--- src/rtl/serial_adder_ctrl.sv ---
// Bit-serial N-bit adder: one full-adder cell, a carry flip-flop and three
// shift registers, processing one bit pair per clock, LSB first.
// Optional build macro: SERIAL_ADDER_OVF_EN adds a signed-overflow output (ovf).

// 1-bit full-adder cell shared by every bit position of the serial adder.
module fa (
    input  logic a,
    input  logic b,
    input  logic cin,
    output logic sum,
    output logic cout
);
    assign sum  = a ^ b ^ cin;
    assign cout = (a & b) | (cin & (a ^ b));
endmodule

module serial_adder_ctrl #(
    parameter int N = 8
) (
    input  logic         clk,
    input  logic         reset,
    input  logic         start,
    input  logic [N-1:0] a,
    input  logic [N-1:0] b,
    input  logic         cin,
    output logic         busy,
    output logic         done,
    output logic [N-1:0] sum,
    output logic         cout
`ifdef SERIAL_ADDER_OVF_EN
    ,
    output logic         ovf
`endif
);

    // A counter of at least one bit, wide enough to hold N-1.
    localparam int            CW   = (N > 1) ? $clog2(N) : 1;
    localparam logic [CW-1:0] LAST = CW'(N - 1);

    typedef enum logic [1:0] {
        S_IDLE,
        S_SHIFT,
        S_DONE
    } state_t;

    state_t        state_q, state_d;
    logic [CW-1:0] count_q, count_d;
    logic [N-1:0]  a_sh_q, a_sh_d;
    logic [N-1:0]  b_sh_q, b_sh_d;
    logic [N-1:0]  sum_q, sum_d;
    logic          carry_q, carry_d;

    logic          fa_sum;
    logic          fa_cout;
    logic          load_op;
    logic          last_shift;

    // The single adder cell always sees the current LSB pair and stored carry.
    fa u_fa (
        .a    (a_sh_q[0]),
        .b    (b_sh_q[0]),
        .cin  (carry_q),
        .sum  (fa_sum),
        .cout (fa_cout)
    );

    // start is only honoured outside SHIFT; the last shift is count == N-1.
    assign load_op    = start && (state_q != S_SHIFT);
    assign last_shift = (state_q == S_SHIFT) && (count_q == LAST);

    // Next-state and datapath update for the IDLE/SHIFT/DONE sequencer.
    always_comb begin
        // NOTE: every output of this block gets a default first, so no path can leave a value unassigned and infer a latch.
        state_d = state_q;
        count_d = count_q;
        a_sh_d  = a_sh_q;
        b_sh_d  = b_sh_q;
        sum_d   = sum_q;
        carry_d = carry_q;

        unique case (state_q)
            S_IDLE, S_DONE: begin
                if (load_op) begin
                    a_sh_d  = a;
                    b_sh_d  = b;
                    carry_d = cin;
                    sum_d   = '0;
                    count_d = '0;
                    state_d = S_SHIFT;
                end else begin
                    state_d = S_IDLE;
                end
            end
            S_SHIFT: begin
                a_sh_d         = a_sh_q >> 1;
                b_sh_d         = b_sh_q >> 1;
                // Shift right and insert the new sum bit at the MSB; works for N=1 too.
                sum_d          = sum_q >> 1;
                sum_d[N-1]     = fa_sum;
                carry_d        = fa_cout;
                count_d        = count_q + CW'(1);
                if (last_shift) begin
                    state_d = S_DONE;
                end
            end
            default: begin
                state_d = S_IDLE;
            end
        endcase
    end

    // State and datapath registers with synchronous reset taking priority.
    always_ff @(posedge clk) begin
        // NOTE: non-blocking assignments keep every register sampling pre-edge values, independent of statement order.
        if (reset) begin
            state_q <= S_IDLE;
            count_q <= '0;
            a_sh_q  <= '0;
            b_sh_q  <= '0;
            sum_q   <= '0;
            carry_q <= 1'b0;
        end else begin
            state_q <= state_d;
            count_q <= count_d;
            a_sh_q  <= a_sh_d;
            b_sh_q  <= b_sh_d;
            sum_q   <= sum_d;
            carry_q <= carry_d;
        end
    end

    assign busy = (state_q == S_SHIFT);
    assign done = (state_q == S_DONE);
    assign sum  = sum_q;
    // The carry flip-flop holds the final carry from the last shift until the next load.
    assign cout = carry_q;

`ifdef SERIAL_ADDER_OVF_EN
    logic ovf_q, ovf_d;

    // Signed overflow: carry into the MSB (stored carry) XOR carry out of the MSB.
    always_comb begin
        ovf_d = ovf_q;
        if (load_op) begin
            ovf_d = 1'b0;
        end else if (last_shift) begin
            ovf_d = carry_q ^ fa_cout;
        end
    end

    // Overflow flag register, held alongside sum.
    always_ff @(posedge clk) begin
        if (reset) begin
            ovf_q <= 1'b0;
        end else begin
            ovf_q <= ovf_d;
        end
    end

    assign ovf = ovf_q;
`endif

endmodule

--- config.mk ---
export PLATFORM = ihp-sg13g2
export DESIGN_NAME = serial_adder_ctrl
export DESIGN_NICKNAME = d
export VERILOG_FILES = /design/src/rtl/serial_adder_ctrl.sv
export SDC_FILE = /design/constraint.sdc
export NUM_CORES = 1
export LEC_CHECK = 0
export BUFFER_PORTS_ARGS = -buffer_cell sg13g2_buf_4
export CORE_MARGIN = 20
export CORE_UTILIZATION = 55
export DETAILED_ROUTE_END_ITERATION = 12
export MAX_ROUTING_LAYER = Metal4
export PLACE_DENSITY = 0.81
export SLEW_MARGIN = 20
export SYNTH_ARGS = -nofsm -noshare
export SYNTH_HDL_FRONTEND = slang
export SYNTH_SLANG_ARGS = --single-unit
export TNS_END_PERCENT = 10
--- constraint.sdc ---
create_clock -name clk -period 1 [get_ports clk]
set_input_delay 0.15 -clock clk [delete_from_list [all_inputs] [get_ports clk]]
set_output_delay 0.15 -clock clk [all_outputs]
set_load 0.03 [all_outputs]
==> results of run 1 <==
[final cells by class]
cell class	instances	share of cell area (%)
Clock buffer	9	3.60
Tie cell	30	6.00
Clock inverter	2	0.300
Timing Repair Buffer	50	17.0
Sequential cell	30	40.6
Multi-Input combinational cell	106	29.3
Inverter	20	3.20
[metal layers]
layer   part of all wire (%)  up-vias
Metal5                     0        -
Metal4                   2.8        0
Metal3                    42       29
Metal2                    55      611
Metal1                     -      716
[timing repair]
action	in CTS	in global routing
endpoints found under the setup margin	1	6
gates resized for setup	0	2
endpoints found under the hold margin	0	0
cloned	0	0
setup buffers	1	0
[flip-flops by register name (all words and copies together) (netlist names)]
signal	count
sum	8
b_sh_q	8
cout	1
a_sh_q	8
count_q	3
state_q	2
[stage by stage]
| step | util, % | cell area (um^2) | setup WS [ps] | std cells |
|---|---|---|---|---|
| floorplan | - | 3030 | 226 | 198 |
| global placement | 71.8 | 3470 | 135 | 235 |
| detailed placement | 71.8 | 3470 | 84.3 | 235 |
| CTS | 74.9 | 3620 | 9.09 | 247 |
| global route | 75.0 | 3630 | 2.69 | 247 |
| finish | 75.0 | 3630 | 48.6 | 247 |
[kinds of logic (layout without fill, tap and decap cells)]
| kind of cell | Yosys count | after routing |
|---|---|---|
| compound gates | 39 | 39 |
| mux | 11 | 11 |
| other cells | 1 | 30 |
| xor+xnor | 1 | 1 |
| simple gates | 55 | 55 |
| buf+inv | 32 | 81 |
| flops | 30 | 30 |
[power groups by stage]
stage          logic [mW]  clock network (mW)  registers (mW)
6_report            0.300               0.624            1.75
5_1_grt             0.330               0.700            1.75
4_1_cts             0.295               0.639            1.74
3_5_place_dp        0.291                   0            1.76
3_3_place_gp        0.277                   0            1.76
2_1_floorplan       0.199                   0            1.76
[path summary, 6_finish.rpt]
check | from | endpoint | slack (ps) | cells past startpoint
setup / recovery | state_q[1] | b_sh_q[2] | 50 | 6
hold / removal | reset | count_q[1] | 90 | 2
setup reg to reg | state_q[1] | b_sh_q[2] | 50 | 6
hold reg to reg | b_sh_q[7] | b_sh_q[7] | 320 | 2
[Yosys cell counts (all sizes together)]
cell type  count
nor4           2
xnor2          1
nand3         13
or4            1
a21o           2
nor3          11
o21ai         15
inv           20
nand2         10
nor2           8
nand4          2
nand2b         3
mux2          11
a21oi         22
nor2b          5
buf           12
tiehi          1
dfrbpq        30
==> run metrics, run 1 <==
Register Area 1470 um^2; Starting Density 58.3%; TritonCTS clock tree done; global-route usage over all layers 8.79%; clock power share 23.4%; routed len/inst 21.0 um; Tcrit/Tclk final 95.1%; relative slew slack 92.7%; CTS Hold Bufs 0; commonest non-fill, non-tap cell in the layout buf_4; Setup Skew 8.73 ps; area leader, netlist dfrbpq_1; routed wl Metal4 144 um; Power per Cell Area 736 nW/um^2; wire length on Metal2 2.86 mm; fin nets 267; Worst EP arrival 1050 ps; antenna violations before repair 0; GRT Max-Usage Layer Metal2; Max Slew Vio Count 0; largest family of logic cells by synthesized area simple AND/OR/NAND/NOR gates; LEAKAGE 95.1 nW; Yosys cell types 25; Worst setup EP type flip-flop; final setup TNS 0 ps; DR vias 1356; Tapcells 0; most frequent cells in the layout buf_4 (40), tiehi (30), dfrbpq_1 (29); ratio of cells with drive above 1 in the final layout 21.5%; Placer Congestion 0.598; Min Clock Period, post-route 951 ps; Slowest cell on crit path dfrbpq_1; total number of yosys warnings 1; Setup-failing EPs final 0; number of diodes 0; Post-DRT Antenna Nets 0; Detail Route Metal3 WL 2.17 mm; critical path required time 1100 ps; Syn Area/Cell 16.7 um^2; router iterations before antenna repair 4; first-pass GRT wire length 8.42 mm; Metal2 Use GR 17.8%; PnR Total Power 2.67 mW; crit path kind flip-flop to flip-flop; Hold WS 91.6 ps; Pint 2.19 mW; P_sw 0.477 mW; global route overflow 0; pins over their fanout limit 0; area share of the largest cell type after synthesis 52.2%; chip height 112 um; DRC violations left 0; Cell Rows 18; Syn Std Cell Area 2820 um^2; HPWL after DPL 4.06 mm; Layout area overhead 28.7%; Comb pwr share 11.2%; Die Area 12400 um^2; Synth Register Bits 30; deepest clock path buffer count 2; area occupied by multi-input gates 1060 um^2; Area contributors post-synth dfrbpq_1 (52%), a21oi_1 (7.1%), mux2_1 (7.1%); CP Cell Sequence nand2b_2 > buf_2 > buf_1 > buf_2 > o21ai_1 > a21oi_1; cell family with most CP delay buffers and inverters; fmax 1050 MHz; largest net degree at the start of global routing 9; later-pin clock latency in the skew report 220 ps; Largest stage delay, worst path 180 ps; most frequent CP cell buf_2; vias in the first global route 1366; Seq/Total Area, Yosys 52.2%; outcome finished, final reports clean; vias per cell 5.49; clk sinks 30; Num CTS Buffers 9; Buf/Inv on CP 3; critical-path maximum fanout 7; Metal4 Use GR 0%; Iteration-0 DRC Markers 52; Simple-Gate Fraction of Synth Area 17.3%; htree depth 3; root buf cell buf_4; Reg clk slew, reported paths 40 ps; io pins 31; VDD IR-drop max 0.00766 V; IO Port Bufs 30; Layout fillers 234; sequential share of power 65.4%; Hold Crit Class input pin to flip-flop; total routed wirelength 5.18 mm; GR Metal3 Demand/Resource 8.61%; Die W 112 um; sw frac 17.9%; post-synthesis mux area share 7.08%; max cap viols 0; post-synthesis xor/xnor area fraction 0.515%; compound-cell area share of the yosys netlist 12.8%; Mapped Cells 169; RSZ-0062 raised after global routing false; Tightest Pin Transition 183 ps; Final Hold Fails 0; Setup crit start kind flip-flop; Core ar. 4830 um^2
Note: power is estimated with default switching activity, not from simulation.
==> run 2, diff against run 1 <==
--- a/config.mk
+++ b/config.mk
@@ -5,12 +5,12 @@
 export SDC_FILE = /design/constraint.sdc
 export NUM_CORES = 1
 export LEC_CHECK = 0
-export BUFFER_PORTS_ARGS = -buffer_cell sg13g2_buf_4
 export CORE_MARGIN = 20
-export CORE_UTILIZATION = 55
+export CORE_UTILIZATION = 61
 export DETAILED_ROUTE_END_ITERATION = 12
+export DONT_BUFFER_PORTS = 1
 export MAX_ROUTING_LAYER = Metal4
-export PLACE_DENSITY = 0.81
+export PLACE_DENSITY = 0.89
 export SLEW_MARGIN = 20
 export SYNTH_ARGS = -nofsm -noshare
 export SYNTH_HDL_FRONTEND = slang
==> run metrics, run 2 (synthesis gave the netlist of run 1 again) <==
Core ar. 4350 um^2; clock power share 18.0%; htree depth 3; R2R depth 4; Reg clk slew, reported paths 50 ps; Min Clock Period, post-route 935 ps; Setup crit start kind flip-flop; sequential share of power 71.9%; Die Area 11700 um^2; global route overflow 0; Hold WS 24.8 ps; vias per cell 5.56; router iterations before antenna repair 4; Worst EP arrival 780 ps; critical-path maximum fanout 8; antenna violations before repair 0; Post-DRT Antenna Nets 0; pins over their fanout limit 0; VDD IR-drop max 0.00934 V; Layout area overhead 12.2%; io pins 31; relative slew slack 87.6%; Placer Congestion 0.613; placed cell count 202; P_sw 0.431 mW; Critical R2R Launch state_q[0]; global-route usage over all layers 9.08%; Pint 2.00 mW; Layout fillers 216; DP Area 2990 um^2; worst hold stages 2; LEAKAGE 85.3 nW; vias in the first global route 1267; IO Port Bufs 0; TritonCTS clock tree done; Power per Cell Area 768 nW/um^2; PnR Total Power 2.43 mW; CP Cell Sequence nand2b_2 > inv_4 > buf_8 > buf_8; Final Hold Fails 0; Finished Cell Area 3160 um^2; Die W 108 um; Comb pwr share 10.1%; most frequent cells in the layout tiehi (30), dfrbpq_1 (29), a21oi_1 (22); largest net degree at the start of global routing 14; RR Endpoint a_sh_q[1]; number of diodes 0; commonest non-fill, non-tap cell in the layout tiehi; cell family with most CP delay buffers and inverters; sw frac 17.8%; Max Slew Vio Count 0; critical path required time 850 ps; fmax 1070 MHz; Tcrit/Tclk final 93.5%; most frequent CP cell buf_8; WP depth 4; Iteration-0 DRC Markers 75; total routed wirelength 5.00 mm; deepest clock path buffer count 2; routed len/inst 23.1 um; ratio of cells with drive above 1 in the final layout 9.22%; pre-CTS setup slack 62.4 ps; outcome finished, final reports clean; wire length on Metal2 3.02 mm; Starting Density 64.8%; root buf cell buf_2; fin nets 237; DRC violations left 0; chip height 108 um; Buf/Inv on CP 3; Hold Crit Class input pin to flip-flop; R2R Setup Slk 70 ps; Post-Layout Cell Count 217; Final WS setup 65.4 ps; Tapcells 0; Worst setup EP type output port; later-pin clock latency in the skew report 230 ps; Setup Skew 8.94 ps; Slowest cell on crit path dfrbpq_1; Tightest Pin Transition 310 ps; RSZ-0062 raised after global routing true; crit path kind flip-flop to output port; Num CTS Buffers 9; Setup-failing EPs final 0; Detail Route Metal3 WL 1.83 mm; max cap viols 0; DR vias 1207; Cell Rows 17; Largest stage delay, worst path 180 ps; HPWL after DPL 3.74 mm; first-pass GRT wire length 7.86 mm; routed wl Metal4 153 um; Hold EP a_sh_q[7]; Hold Crit Start a[7]; clk sinks 30
-- run 2: cell types whose count changed in the layout (fill, tap and decap cells not counted), sizes merged --
cell         before  now
buf              59   28
dlygate4sd3       0    1
-- run 2: worst max path at each step --
| stage | startpoint | endpoint | slack (ps) |
|---|---|---|---|
| floorplan | state_q[0] | sum[1] | 230 |
| finish | state_q[1] | busy | 70 |
| global route | state_q[1] | busy | -5 |
| detailed placement | state_q[1] | a_sh_q[2] | 60 |
| global placement | state_q[0] | a_sh_q[1] | 130 |
| CTS | state_q[1] | busy | 30 |
-- run 2: layer usage --
metal | global-route usage [%] | vias to the layer above | part of all wire (%)
Metal4 | 0 | 0 | 3.1
Metal2 | 18.5 | 526 | 60
Metal1 | - | 656 | -
Metal3 | 8.81 | 25 | 37
Metal5 | - | - | 0
-- run 2: stage by stage --
step | setup TNS [ps] | util (%)
2_1_floorplan | 0 | -
3_3_place_gp | 0 | 68.8
3_5_place_dp | 0 | 68.8
4_1_cts | 0 | 72.0
5_1_grt | -5.29 | 72.7
6_report | 0 | 72.7
-- run 2: power by group through the flow --
stage | Combinational (mW) | Clock (mW) | Sequential, mW
finish | 0.246 | 0.436 | 1.75
detailed placement | 0.219 | 0 | 1.77
global route | 0.275 | 0.497 | 1.75
floorplan | 0.199 | 0 | 1.76
global placement | 0.206 | 0 | 1.76
CTS | 0.236 | 0.446 | 1.74
-- run 2: layout make-up --
cell class              instances  area (um^2)  area share, %
clock inverters                 2         10.9          0.344
inverters                      20          116           3.67
clock buffers                   9         81.6           2.58
repair buffers                 20          200           6.31
multi-input cells             106         1060           33.6
flip-flops and latches         30         1470           46.6
tie cells                      30          218           6.89
-- run 2: repair_timing --
action | in CTS | in global routing
hold buffers | 1 | 0
endpoints found under the hold margin | 13 | 0
setup buffers | 1 | 0
resized for setup | 5 | 3
endpoints found under the setup margin | 1 | 7
==> run 3, diff against run 2 <==
--- a/config.mk
+++ b/config.mk
@@ -5,12 +5,14 @@
 export SDC_FILE = /design/constraint.sdc
 export NUM_CORES = 1
 export LEC_CHECK = 0
+export CELL_PAD_IN_SITES_DETAIL_PLACEMENT = 1
+export CELL_PAD_IN_SITES_GLOBAL_PLACEMENT = 1
 export CORE_MARGIN = 20
-export CORE_UTILIZATION = 61
+export CORE_UTILIZATION = 48
 export DETAILED_ROUTE_END_ITERATION = 12
 export DONT_BUFFER_PORTS = 1
 export MAX_ROUTING_LAYER = Metal4
-export PLACE_DENSITY = 0.89
+export PLACE_DENSITY = 0.88
 export SLEW_MARGIN = 20
 export SYNTH_ARGS = -nofsm -noshare
 export SYNTH_HDL_FRONTEND = slang
==> run metrics, run 3 (synthesis gave the netlist of run 1 again) <==
Worst setup EP type output port; first-pass GRT wire length 8.80 mm; chip height 117 um; Tapcells 0; Finished Cell Area 3350 um^2; pins over their fanout limit 0; ratio of cells with drive above 1 in the final layout 11.1%; outcome finished, final reports clean; DR vias 1264; Buf/Inv on CP 4; total routed wirelength 5.73 mm; routed wl Metal4 63 um; vias per cell 5.62; Die Area 13600 um^2; Hold Crit Start b[7]; Setup Skew 3.16 ps; crit path kind flip-flop to output port; worst hold stages 2; antenna violations before repair 0; Post-Layout Cell Count 225; clk sinks 30; Hold Crit Class input pin to flip-flop; fin nets 245; Post-DRT Antenna Nets 0; LEAKAGE 124 nW; Detail Route Metal3 WL 2.24 mm; Die W 117 um; fmax 1040 MHz; Core ar. 5480 um^2; global route overflow 0; max cap viols 0; placed cell count 208; routed len/inst 25.4 um; Min Clock Period, post-route 965 ps; relative slew slack 88.9%; vias in the first global route 1288; largest net degree at the start of global routing 12; PnR Total Power 2.66 mW; Iteration-0 DRC Markers 57; Cell Rows 19; most frequent CP cell buf_8; Slowest cell on crit path dfrbpq_1; VDD IR-drop max 0.00428 V; Starting Density 51.4%; commonest non-fill, non-tap cell in the layout tiehi; Layout area overhead 18.7%; htree depth 3; router iterations before antenna repair 4; Max Slew Vio Count 0; Num CTS Buffers 9; final setup TNS 0 ps; Hold EP b_sh_q[7]; critical path required time 850 ps; RR Endpoint a_sh_q[7]; TritonCTS clock tree done; R2R depth 7; Worst EP arrival 810 ps; Setup crit start kind flip-flop; cell family with most CP delay buffers and inverters; io pins 31; Tightest Pin Transition 279 ps; Final Hold Fails 0; global-route usage over all layers 8.12%; final core utilization 61.0%; Setup-failing EPs final 0; later-pin clock latency in the skew report 210 ps; Placer Congestion 0.617; Critical R2R Launch state_q[1]; Reg clk slew, reported paths 40 ps; number of diodes 0; DRC violations left 0; Tcrit/Tclk final 96.5%; wire length on Metal2 3.43 mm; Power per Cell Area 794 nW/um^2; HPWL after DPL 4.41 mm; deepest clock path buffer count 2; R2R Setup Slk 70 ps; critical-path maximum fanout 7; root buf cell buf_4; DP Area 3070 um^2; CP Cell Sequence nand2b_2 > buf_4 > inv_4 > buf_8 > buf_8; IO Port Bufs 0; Highest Signal Layer Metal4; RSZ-0062 raised after global routing true; most frequent cells in the layout tiehi (30), dfrbpq_1 (29), a21oi_1 (22); Largest stage delay, worst path 180 ps
-- run 3: per-stage QoR --
step	hold WS (ps)	worst slack, ps
after floorplan	256	226
after global placement	215	136
after detailed placement	213	-249
after CTS	37.1	21.8
after global routing	37.1	-22.6
final	44.4	35.2
-- run 3: worst max path at each step --
| stage | to | startpoint | cells after the start | slack, ps |
|---|---|---|---|---|
| 3_3_place_gp | b_sh_q[7] | state_q[0] | 5 | 140 |
| 3_5_place_dp | a_sh_q[5] | state_q[1] | 8 | -250 |
| 6_report | busy | state_q[1] | 5 | 40 |
| 2_1_floorplan | sum[1] | state_q[0] | 5 | 230 |
| 4_1_cts | a_sh_q[5] | state_q[0] | 5 | 20 |
| 5_1_grt | busy | state_q[1] | 5 | -20 |
-- run 3: where the power goes --
| group | internal, mW | switching [mW] | total (mW) |
|---|---|---|---|
| Combinational | 0.134 | 0.154 | 0.288 |
| Sequential | 1.71 | 0.0378 | 1.75 |
| Clock | 0.334 | 0.284 | 0.618 |
-- run 3: layout make-up --
type	instances	area, um^2
fillers	385	2140
clock inverters	2	10.9
clock buffers	9	131
multi-input cells	106	1070
inverters	20	116
tie cells	30	218
repair buffers	28	328
flip-flops and latches	30	1470
-- run 3: worst reg2reg max path, stage delays in order, from the launching register on --
cell	delay, ps
dfrbpq_1	190
nand2b_2	100
buf_8	80
buf_4	110
buf_8	80
buf_4	110
nand3_1	80
a21oi_1	70
-- run 3: per-layer routing --
| metal | GRT usage (%) | vias up |
|---|---|---|
| Metal4 | 0 | 0 |
| Metal2 | 16.4 | 579 |
| Metal5 | - | - |
| Metal1 | - | 671 |
| Metal3 | 7.97 | 14 |
-- run 3: timing repair --
action | 4_1_cts | 5_1_grt
pin swaps | 1 | 2
endpoints found under the hold margin | 11 | 0
endpoints found under the setup margin | 16 | 5
hold buffers | 2 | 0
resized for setup | 10 | 2
setup buffers | 1 | 3
gates cloned | 0 | 0
